===== config.mk =====
export PLATFORM = ihp-sg13g2
export DESIGN_NAME = gpc223_4_arbiter
export DESIGN_NICKNAME = d
export VERILOG_FILES = /design/src/rtl/gpc223_4_arbiter.sv
export SDC_FILE = /design/constraint.sdc
export NUM_CORES = 1
export LEC_CHECK = 0
export ABC_AREA = 0
export BUFFER_PORTS_ARGS = -buffer_cell sg13g2_buf_2
export CORE_AREA = 22 22 85 88
export DETAILED_ROUTE_END_ITERATION = 8
export DIE_AREA = 0 0 107 110
export HOLD_SLACK_MARGIN = 0.02
export PLACE_DENSITY_LB_ADDON = 0.3
export SLEW_MARGIN = 10
export SYNTH_ARGS = -nofsm -noshare
export SYNTH_HDL_FRONTEND = slang
export SYNTH_SLANG_ARGS = --single-unit

===== constraint.sdc =====
create_clock -name clk -period 1.49 [get_ports clk]
set_input_delay 0.0745 -clock clk [delete_from_list [all_inputs] [get_ports clk]]
set_output_delay 0.0745 -clock clk [all_outputs]
set_load 0.05 [all_outputs]

===== src/rtl/gpc223_4_arbiter.sv =====
// rtl/gpc223_4_arbiter.sv - round-robin issue stage sharing one (2,2,3;4) counter
// Requesters hand over operand triples; the granted one is summed and registered with its index.

module gpc223_4 (
  input  logic [2:0] src0,
  input  logic [1:0] src1,
  input  logic [1:0] src2,
  output logic [3:0] dst
);

  always_comb begin
    dst = {3'b000, src0[0]} + {3'b000, src0[1]} + {3'b000, src0[2]}
        + {2'b00, src1[0], 1'b0} + {2'b00, src1[1], 1'b0}
        + {1'b0, src2[0], 2'b00} + {1'b0, src2[1], 2'b00};
  end

endmodule

module gpc223_4_arbiter #(
  parameter int NREQ = 4,
  parameter int ID_W = 2
) (
  input  logic              clk,
  input  logic              rst,
  input  logic [NREQ-1:0]   req_valid,
  output logic [NREQ-1:0]   req_ready,
  input  logic [3*NREQ-1:0] req_src0,
  input  logic [2*NREQ-1:0] req_src1,
  input  logic [2*NREQ-1:0] req_src2,
  output logic              out_valid,
  input  logic              out_ready,
  output logic [3:0]        out_dst,
  output logic [ID_W-1:0]   out_id
);

  logic [ID_W-1:0] ptr_q, ptr_d;
  logic            out_valid_q, out_valid_d;
  logic [3:0]      out_dst_q, out_dst_d;
  logic [ID_W-1:0] out_id_q, out_id_d;

  logic            free;
  logic            gnt_found;
  int              gnt_i;
  int              cand;
  logic            xfer;
  logic [2:0]      g_src0;
  logic [1:0]      g_src1;
  logic [1:0]      g_src2;
  logic [3:0]      g_sum;

  assign free = !out_valid_q || out_ready;

  // Cyclic search starting at ptr; the first valid requester wins.
  always_comb begin
    gnt_found = 1'b0;
    gnt_i     = 0;
    cand      = 0;
    for (int k = 0; k < NREQ; k++) begin
      cand = int'(ptr_q) + k;
      if (cand >= NREQ) cand = cand - NREQ;
      if (!gnt_found && req_valid[cand]) begin
        gnt_found = 1'b1;
        gnt_i     = cand;
      end
    end
  end

  assign xfer      = gnt_found && free;
  assign req_ready = xfer ? (NREQ'(1) << gnt_i) : '0;

  assign g_src0 = req_src0[gnt_i*3 +: 3];
  assign g_src1 = req_src1[gnt_i*2 +: 2];
  assign g_src2 = req_src2[gnt_i*2 +: 2];

  gpc223_4 u_gpc (
    .src0 (g_src0),
    .src1 (g_src1),
    .src2 (g_src2),
    .dst  (g_sum)
  );

  always_comb begin
    ptr_d       = ptr_q;
    out_valid_d = out_valid_q;
    out_dst_d   = out_dst_q;
    out_id_d    = out_id_q;
    if (xfer) begin
      out_valid_d = 1'b1;
      out_dst_d   = g_sum;
      out_id_d    = ID_W'(gnt_i);
      ptr_d       = (gnt_i == NREQ - 1) ? '0 : ID_W'(gnt_i + 1);
    end else if (free) begin
      out_valid_d = 1'b0;
    end
  end

  always_ff @(posedge clk or posedge rst) begin
    if (rst) begin
      ptr_q       <= '0;
      out_valid_q <= 1'b0;
      out_dst_q   <= 4'h0;
      out_id_q    <= '0;
    end else begin
      ptr_q       <= ptr_d;
      out_valid_q <= out_valid_d;
      out_dst_q   <= out_dst_d;
      out_id_q    <= out_id_d;
    end
  end

  assign out_valid = out_valid_q;
  assign out_dst   = out_dst_q;
  assign out_id    = out_id_q;

endmodule


-- Word level (Yosys, flattened, before mapping)
Index checks and enable logic that the tools add are counted.
- output and inout bits: 11
- input port bits: 35
- register bits after elaboration: 9
- word-level logic and storage cells: 70
- multiplexer cells: 28
- reduce and logical (&&, ||, !) cells: 10
- multiply operators: 1
- $add $sub $neg: 14
- shifts and indexed selects: 4
- $lt $le $gt $ge: 8
- equal/unequal tests: 1
- operators with widths (cell ; count):
    2-to-1 mux 32 bit ; 8
    < comparator 32 x 4 -> 1 bit, second input constant ; 4
    variable part select 8 x 32 -> 2 bit ; 2
    equality test 32 x 3 -> 1 bit, second input constant ; 1
    multiplier 32 x 3 -> 32 bit, second input constant ; 1
    variable part select 12 x 32 -> 3 bit ; 1
    << shifter 1 x 32 -> 4 bit, first input constant ; 1
    2-to-1 mux 1 bit ; 14
    subtractor 3 x 3 -> 4 bit, second input constant ; 3
    >= comparator 3 bit, second input constant ; 3
    adder 4 x 2 -> 4 bit ; 2
    adder 4 x 3 -> 4 bit ; 2
    binary-select mux 1 bit (select 2 bit) ; 4
    adder 2 x 2 -> 3 bit, second input constant ; 2
    adder 4 x 1 -> 4 bit ; 1
    logical AND 1 bit ; 4
    logical NOT 1 bit ; 4
    2-to-1 mux 4 bit ; 1
    subtractor 2 x 3 -> 4 bit, second input constant ; 1
    adder 2 x 1 -> 3 bit, second input constant ; 1
    >= comparator 2 x 3 -> 1 bit, second input constant ; 1
    adder 1 x 1 -> 2 bit ; 1
    adder 2 bit, second input constant ; 1
    2-to-1 mux 2 bit ; 1
    other kinds (2) ; 2

-- Logic depth before layout (Yosys ltp)
Gate-level depths: netlist (run 1).
- depth in word-level cells: 23
- mapped depth: 9
- gate-level depth less buffers: 8

-- By module
Synthesis (run 1) repeated with hierarchy kept, for this count alone.
- cells, all modules: 75
- area, all modules: 1295.5 um^2
- by module, submodules not included (module ; sequential area each (um^2) ; cells each ; area an instance (um^2) ; instances):
    gpc223_4_arbiter ; 440.9 ; 58 ; 1110.4 ; 1
    gpc223_4 ; 0.0 ; 17 ; 185.1 ; 1

-- Least setup slack after synthesis (run 1)
OpenSTA, ideal clock, no wires.
- path type: flip-flop to flip-flop
- start: reg ptr_q[1]
- end: reg out_dst_q[3], in the netlist out_dst[3]
- buffers on the path: 1
- cell stages (with the launch flop): 10
- setup time: 0.127 ns
- arrival time: 1.451 ns
- required time: 1.363 ns
- setup slack: -0.088 ns
- clock period less this slack: 1.578 ns
- path through: dfrbpq_1 > nor2_2 > nand2b_1 > a221oi_1 > buf_8 > mux4_1 > xnor2_1 > xor2_1 > nand4_1 > o21ai_1
- word-level cells in the longest chain between the ends: 23
- elaborated cells between the ends (all ways): 52
- those cells by class: add/sub (13); mul (1); order compare (4); shift (3); mux (24); reduce/logical (7)
- RTL lines (element ; RTL line ; RTL):
    start: declaration ; 36 ; logic [ID_W-1:0] ptr_q, ptr_d;
    start signal: assignment ; 104 ; ptr_q <= ptr_d;
    branches (longest 23 deep; another with subtractor 3 x 3 -> 4 bit) ; - ;
    end signal: assignment ; 106 ; out_dst_q <= out_dst_d;
    end: declaration ; 38 ; logic [3:0] out_dst_q, out_dst_d;
Several ways; the timed one is not identified. The select of a mux whose other input is x is not followed.
A chain may end at the register's enable or synchronous reset.

-- Worst setup path after layout (run 1)
- start: reg ptr_q[1]
- end: reg out_dst_q[0], in the netlist out_dst[0]
Same word-level chain as after synthesis.

==> results of run 1 <==
==> metrics by stage <==
| stage | util [%] | TNS (ns) | hold WS [ns] |
|---|---|---|---|
| after detailed placement | 47.4 | -0.190 | 0.275 |
| after global placement | 47.4 | -0.0210 | 0.272 |
| after CTS | 49.6 | -0.173 | 0.117 |
| after floorplan | - | -0.0341 | 0.201 |
| final | 50.0 | -0.163 | 0.122 |
| after global routing | 50.0 | -0.889 | 0.121 |
==> final cells by class <==
cell class,instances,area [um2],share of cell area [%]
multi-input combinational,71,904,44.7
timing repair buffer,69,611,30.3
sequential,9,445,22.0
clock buffer,3,27.2,1.35
inverter,5,27.2,1.35
clock inverter,1,5.44,0.270
==> report_power, final <==
group | internal (uW) | total (uW) | switching, uW
registers | 449 | 489 | 39.6
logic | 455 | 945 | 490
clock network | 42.0 | 93.6 | 51.5
total | 946 | 1530 | 581
==> worst max path at each step <==
stage,startpoint,endpoint,depth (start not counted)
after global routing,ptr_q[1],out_dst[3],11
after detailed placement,ptr_q[1],out_dst[3],9
after CTS,ptr_q[1],out_dst[3],11
after floorplan,ptr_q[1],out_dst[3],9
final,ptr_q[1],out_dst[0],11
after global placement,ptr_q[1],out_dst[1],8
==> Yosys cell counts (all sizes together) <==
| master | count | share of area, % |
|---|---|---|
| a221oi | 2 | 2.1 |
| mux4 | 7 | 19 |
| and3 | 1 | 0.91 |
| a21oi | 4 | 2.6 |
| and2 | 2 | 1.3 |
| buf | 3 | 2.9 |
| nor3 | 2 | 1.3 |
| a21o | 1 | 0.91 |
| xnor2 | 4 | 4.2 |
| or2 | 2 | 1.4 |
| dfrbpq | 9 | 32 |
| nand4 | 2 | 1.6 |
| o21ai | 10 | 6.5 |
| xor2 | 3 | 3.1 |
| nor2b | 3 | 1.9 |
| nor2 | 9 | 4.9 |
| a22oi | 2 | 1.6 |
| nand3 | 2 | 1.3 |
| nand2 | 9 | 4.9 |
| nor4 | 1 | 0.78 |
| nand2b | 5 | 3.2 |
| inv | 5 | 1.9 |
==> timing repair <==
action                     4_1_cts  5_1_grt
setup endpoints to repair        4        6
setup buffers                    6        1
gates resized for setup          3        3
pin swaps                        1        4
==> critical path: stages (launching register included) <==
cell,delay [ns]
dfrbpq_2,0.23
nor2_2,0.04
nand2b_1,0.08
a221oi_1,0.18
buf_4,0.16
buf_8,0.08
mux4_1,0.16
buf_1,0.10
xnor2_1,0.11
buf_1,0.08
xor2_1,0.10
o21ai_1,0.08
==> kinds of logic after synthesis <==
group                  Yosys count
AND/OR/NAND/NOR                 38
XOR/XNOR                         7
multiplexers                     7
flip-flops                       9
buffers and inverters            8
AO/OA/AOI/OAI                   19
==> sequential cells by signal, indices dropped and copies added, names as in the netlist <==
signal     cells
ptr_q          2
out_dst        4
out_id         2
out_valid      1
==> metal layers <==
layer / vias up / global-route usage (%) / wire length [um]
Metal3: 4 / 6.08 / 1370
Metal5: - / 0 / 0
Metal1: 470 / - / -
Metal4: 0 / 0 / 27
Metal2: 368 / 12.7 / 2420
==> impl_metrics.tcl, run 1 <==
set metrics [dict create \
    drive_above_1_share_pct 39.2 \
    cp_max_fo 7 \
    fp.dieArea_mm2 0.0118 \
    ioPinCount 46 \
    num_antenna_cells 0 \
    drtIter0Drc 45 \
    cts_buffer_depth 2 \
    drtAntennaViolNets 0 \
    final_cell_area_mm2 0.00202 \
    p_leak_uw 0.137 \
    cts_tree "built" \
    routedWlPerCell_um 24.2 \
    grt_pass1_wl_mm 5.84 \
    outcome "complete, but fails checks" \
    core_area_mm2 0.00404 \
    tightest_slew_ns 0.246 \
    dpl-instance-area_mm2 0.00192 \
    ir_drop_mv 5.86 \
    drt_first_pass_iters 4 \
    drv_fanout 0 \
    worstReg2RegStart "ptr_q[1]" \
    h-tree-depth 1 \
    grt_pass1_vias 897 \
    cts_made_buffers 3 \
    layout_common_cells "buf_2, buf_1, o21ai_1" \
    die_x_um 107 \
    clk_pin_slew_ns 0.06 \
    power.total_uw 1530 \
    path_class "flop to flop" \
    wirelength_mm 3.82 \
    worst_r2r_path_depth 11 \
    postCtsHoldBufs 0 \
    cts_root_buf "buf_2" \
    arrival_ns 1.57 \
    hold_viol_final 0 \
    instances_no_fill 158 \
    synth_nets 123 \
    fp-row-count 17 \
    synth_cells 88 \
    synth_xor_area_share_pct 7.27 \
    synth-simple-area-share_pct 23.6 \
    synth.area.mux_share_pct 19.1 \
    violations "setup timing" \
    gr-usage-all-layers_pct 4.52 \
    antenna_found_initial 0 \
    hp-class "input pin to asynchronous set/reset pin" \
    post_drt_via_cell_ratio 5.33 \
    gp_congestion 0.525 \
    drc 0 \
    seq_area_frac_synth_pct 31.6 \
    fin_crit_ns 1.54 \
    ys_seq_elements 9 \
    report.final.slew_viol_count 0 \
    ys_types 27 \
    fp.dieH_um 110 \
    vias 842 \
    startpoint_type "flop" \
    nWellTaps 0 \
    yosysWarnings 1 \
    p_per_area_mw_per_mm2 756 \
    fmax_mhz 651 \
    synthesis.area_mm2 0.00140 \
    grt-ovfl-total 0 \
    post-place-cells 147 \
    dpl_worst_slack_ns -0.0684 \
    fin_nets 194 \
    rsz0062_at_grt "yes" \
    area_growth_pct 44.5 \
    synth_compound_area_share_pct 13.6 \
    relSlewSlack_pct 90.2 \
    finalCritPeriodShare_pct 103 \
    hpwl_mm 3.34 \
    initial_core_util_pct 34.6 \
    rrSetupSlack_ns -0.05 \
    syn_area_per_cell_um2 15.9 \
    grt_max_degree 9 \
    clk_latency_ns 0.15 \
    io_buffers 45 \
    endpoint_kind "flop" \
    fillers 254 \
    synth_comb_area_leader "simple AND/OR/NAND/NOR gates" \
    clock-sinks 9 \
    setup_ws_ns -0.0460 \
    skew_ns 0.00372 \
    cp.required_ns 1.52 \
    maxCapViolations 0 \
    rr_endpoint "out_dst[0]" \
    finalSetupViolCount 4 \
    mostFrequentLayoutCell "buf_2" \
]
Note: power is estimated with default switching activity, not from simulation.
==> inputs of run 2 (changes only) <==
Clock period 1.49 ns to 1.7 ns, I/O delays scaled along.
==> run 2 against run 1 <==
  * The run now ends clean
  * Setup slack improved by 0.13 ns
  * Sequential share of layout area increased by 1.6 points
  * Critical path type unchanged
  * Die area unchanged
  * Clock skew shrank 0.0021 ns
  * Cell area down 6.7%
  * Maximum frequency fell by 4.9%
  * Register-to-register slack improved by 0.13 ns
  * Combinational power decreased by 21%
  * Count of clock-buffer cells in the layout unchanged
  * Non-clock buffer count down 16
  * Largest cell class unchanged
  * Wire length increased by 2.6%
  * Critical path depth down 2
  * Highest routed layer unchanged
==> impl_metrics.tcl, run 2 (same netlist as run 1, synthesis figures left out) <==
set metrics [dict create \
    cts_root_buf "buf_2" \
    ioPinCount 46 \
    drv_fanout 0 \
    top_usage_layer "Metal2" \
    post-route-util_pct 46.6 \
    layout_common_cells "buf_2, o21ai_1, nor2_1, nand2_1" \
    drc 0 \
    initial_core_util_pct 34.6 \
    mostFrequentLayoutCell "buf_2" \
    multiInputGateArea_um2 896 \
    hold_ws_ns 0.128 \
    endpoint_kind "flop" \
    report.final.slew_viol_count 0 \
    drtIter0Drc 54 \
    dpl-instance-area_mm2 0.00182 \
    cp.required_ns 1.73 \
    antenna_found_initial 0 \
    die_x_um 107 \
    fin_nets 178 \
    cts_made_buffers 3 \
    grt_util_metal4_pct 0 \
    finalCritPeriodShare_pct 95.0 \
    nWellTaps 0 \
    outcome "finished clean" \
    area_growth_pct 34.8 \
    core_area_mm2 0.00404 \
    largest_reg_flops 4 \
    fmax_mhz 619 \
    finalSetupViolCount 0 \
    hpwl_mm 3.37 \
    metal3_usage_pct 6.34 \
    final-seq-area_um2 445 \
    p_per_area_mw_per_mm2 673 \
    fillers 257 \
    final_cell_area_mm2 0.00188 \
    vias 790 \
    grt-ovfl-total 0 \
    gr-usage-all-layers_pct 4.55 \
    setup_tns_ns 0 \
    startpoint_type "flop" \
    skew_ns 0.00166 \
    globalRoutemetal2Util_pct 12.5 \
    drtAntennaViolNets 0 \
    arrival_ns 1.65 \
    num_antenna_cells 0 \
    relSlewSlack_pct 89.6 \
    cp_max_fo 7 \
    fp-row-count 17 \
    p_leak_uw 0.145 \
    drt_first_pass_iters 4 \
    clock-sinks 9 \
    fin_crit_ns 1.61 \
    cts_buffer_depth 2 \
    hp-class "input pin to flop" \
    grt_pass1_wl_mm 5.66 \
    h-tree-depth 1 \
    maxCapViolations 0 \
    drive_above_1_share_pct 39.4 \
    post_drt_via_cell_ratio 5.56 \
    wirelength_mm 3.92 \
    grt_max_degree 9 \
    gp_congestion 0.543 \
    fp.dieH_um 110 \
    path_class "flop to flop" \
    tightest_slew_ns 0.262 \
    clk_latency_ns 0.16 \
    cts_tree "built" \
    hold_viol_final 0 \
    grt_pass1_vias 797 \
    io_buffers 45 \
    ir_drop_mv 2.16 \
    clk_pin_slew_ns 0.06 \
    fp.dieArea_mm2 0.0118 \
    routedWlPerCell_um 27.6 \
]
run 2: final cells by class:
cell class                 instances  share of cell area [%]
inverter                           5                    1.45
clock inverter                     1                   0.289
clock buffer                       3                    1.45
multi-input combinational         71                    47.6
sequential                         9                    23.6
timing repair buffer              53                    25.6
run 2: metrics by stage:
step	worst slack (ns)	power (uW)	instances
final	0.0853	1270	142
after floorplan	0.122	993	88
after CTS	0.0105	1240	139
after detailed placement	0.0218	1160	135
after global placement	0.0870	1140	135
after global routing	-0.0128	1340	142
run 2: path summary, 6_finish.rpt:
path	startpoint	depth (start not counted)	endpoint	slack, ns
setup / recovery	ptr_q[1]	9	out_dst[3]	0.09
hold / removal	out_ready	3	out_valid	0.13
setup reg to reg	ptr_q[1]	9	out_dst[3]	0.09
hold reg to reg	out_dst[1]	2	out_dst[1]	0.29
max in group asynchronous	rst	3	out_id[0]	1.26
min in group asynchronous	rst	2	ptr_q[1]	0.20
run 2: worst max-delay path, stage by stage (launching register included):
cell and delay (ns):
dfrbpq_2 0.23, nor2_2 0.05, nand2b_1 0.08, a221oi_1 0.24, buf_8 0.16, mux4_1 0.26
xnor2_1 0.13, xor2_1 0.14, nand4_1 0.13, o21ai_1 0.06
run 2: what timing repair did:
| item | in CTS | in global routing |
|---|---|---|
| setup buffers | 0 | 3 |
| resized for setup | 0 | 4 |
| hold buffers | 0 | 0 |
| endpoints found under the setup margin | 0 | 3 |
| endpoints found under the hold margin | 0 | 0 |
run 2: routing by layer:
| layer | routed length (um) | share of wire [%] | vias up |
|---|---|---|---|
| Metal5 | 0 | 0 | - |
| Metal4 | 32 | 0.82 | 0 |
| Metal3 | 1520 | 39 | 4 |
| Metal2 | 2360 | 60 | 350 |
| Metal1 | - | - | 436 |
run 2: power breakdown:
| group | total, uW | switching [uW] | internal (uW) |
|---|---|---|---|
| logic | 751 | 413 | 338 |
| clock network | 84.8 | 47.9 | 36.9 |
| registers | 432 | 37.9 | 394 |
| total | 1270 | 499 | 768 |
==> inputs of run 3 (changes only) <==
Settings changed: BUFFER_PORTS_ARGS -buffer_cell sg13g2_buf_2 to -buffer_cell sg13g2_buf_4.
==> run 3 against run 2 <==
  * Power rose by 1.7%
  * Count of clock-buffer cells in the layout did not move
  * Critical path type unchanged
  * Clock power down 2.9%
  * Via count up 0.76%
  * Wire length shrank 4.1%
  * Clock skew hardly changed
  * Sequential share of layout area fell by 2.6 points
  * Non-clock buffer count is 1 lower
  * Die area unchanged
  * Worst hold slack improved by 0.021 ns
  * First-iteration DRC count shrank 33%
  * Combinational power up 3.5%
==> impl_metrics.tcl, run 3 (same netlist as run 1, synthesis figures left out) <==
set metrics [dict create \
    grt_pass1_wl_mm 5.76 \
    postCtsHoldBufs 0 \
    metal3_usage_pct 6.88 \
    wirelength_mm 3.75 \
    min_path_cells 3 \
    h-tree-depth 1 \
    cts_root_buf "buf_2" \
    setup_ws_ns 0.0664 \
    grt_max_degree 8 \
    cts_buffer_depth 2 \
    finalSetupViolCount 0 \
    die_x_um 107 \
    fp-row-count 17 \
    min-delay-start "out_ready" \
    relSlewSlack_pct 89.4 \
    rrSetupSlack_ns 0.07 \
    path_class "flop to flop" \
    outcome "finished clean" \
    grt_util_metal4_pct 0 \
    vias 796 \
    area_growth_pct 50.5 \
    num_antenna_cells 0 \
    globalRoutemetal2Util_pct 12.1 \
    min_to "out_valid" \
    clk_pin_slew_ns 0.06 \
    p_leak_uw 0.136 \
    p_per_area_mw_per_mm2 613 \
    grt_pass1_vias 840 \
    worst_r2r_path_depth 10 \
    cp_max_fo 4 \
    clock-sinks 9 \
    top_usage_layer "Metal2" \
    drtIter0Drc 36 \
    routedWlPerCell_um 26.6 \
    drtAntennaViolNets 0 \
    fin_nets 177 \
    maxCapViolations 0 \
    ioPinCount 46 \
    layout_common_cells "buf_4, o21ai_1, nor2_1, nand2_1, dfrbpq_1" \
    startpoint_type "flop" \
    io_buffers 45 \
    nWellTaps 0 \
    arrival_ns 1.67 \
    tightest_slew_ns 0.265 \
    fp.dieH_um 110 \
    core_area_mm2 0.00404 \
    gp_congestion 0.538 \
    rr_endpoint "out_dst[2]" \
    mostFrequentLayoutCell "buf_4" \
    grt-ovfl-total 0 \
    hold_viol_final 0 \
    endpoint_kind "flop" \
    drc 0 \
    hpwl_mm 3.30 \
    largest_reg_flops 4 \
    cts_made_buffers 3 \
    hp-class "input pin to flop" \
    dpl_worst_slack_ns 0.0377 \
    skew_ns 0.00149 \
    gr-usage-all-layers_pct 4.59 \
    fmax_mhz 612 \
    drive_above_1_share_pct 39.7 \
    cts_tree "built" \
    antenna_found_initial 0 \
    finalCritPeriodShare_pct 96.1 \
    drt_first_pass_iters 4 \
    ir_drop_mv 4.19 \
    power.total_uw 1290 \
    worstReg2RegStart "ptr_q[0]" \
    post_drt_via_cell_ratio 5.65 \
    fin_crit_ns 1.63 \
    initial_core_util_pct 34.6 \
    cp.required_ns 1.74 \
    fp.dieArea_mm2 0.0118 \
    drv_fanout 0 \
    report.final.slew_viol_count 0 \
    clk_latency_ns 0.16 \
]
[run 3: changes by cell type in the layout (fill, tap and decap cells not counted), sizes merged]
cell	change
buf	-1
[run 3: layout make-up]
| type | count | area, um2 |
|---|---|---|
| clock buffer | 3 | 27.2 |
| clock inverter | 1 | 5.44 |
| fill | 244 | 1940 |
| inverter | 5 | 27.2 |
| multi-input combinational | 71 | 891 |
| sequential | 9 | 443 |
| timing repair buffer | 52 | 709 |
[run 3: worst max-delay path, cell delays in order, from the launching register on]
cell	delay (ns)
dfrbpq_1	0.23
nor2_2	0.06
nand2b_1	0.09
a221oi_1	0.20
buf_2	0.17
mux4_1	0.29
xnor2_1	0.14
buf_2	0.12
nor2_1	0.05
a22oi_1	0.08
nand3_1	0.09
[run 3: report_power, final]
part	switching [uW]	internal, uW
clock	45.4	36.8
sequential	37.2	393
combinational	400	377
total	483	806
[run 3: how the worst max path moves through the flow]
stage / from / to / depth (start not counted)
2_1_floorplan: ptr_q[1] / out_dst[3] / 9
3_3_place_gp: ptr_q[1] / out_dst[3] / 9
3_5_place_dp: ptr_q[1] / out_dst[3] / 9
4_1_cts: ptr_q[1] / out_dst[3] / 9
5_1_grt: ptr_q[0] / out_dst[2] / 10
6_report: ptr_q[0] / out_dst[2] / 10
[run 3: per-layer routing]
metal / wire (um) / share of wire [%] / vias up
Metal1: - / - / 435
Metal2: 2190 / 58 / 355
Metal3: 1540 / 41 / 6
Metal4: 24 / 0.64 / 0
Metal5: 0 / 0 / -
[run 3: repair_timing]
item,CTS,global route
gates resized for setup,0,3
setup buffers,0,2
setup endpoints to repair,0,3
[run 3: through the flow]
stage | cell area [um2] | hold WS, ns | utilization, % | instances | setup TNS [ns]
floorplan | 1400 | 0.212 | - | 88 | 0
global placement | 2050 | 0.276 | 50.7 | 135 | 0
detailed placement | 2050 | 0.278 | 50.7 | 135 | 0
CTS | 2080 | 0.147 | 51.5 | 139 | 0
global route | 2100 | 0.149 | 52.0 | 141 | -0.0339
finish | 2100 | 0.149 | 52.0 | 141 | 0
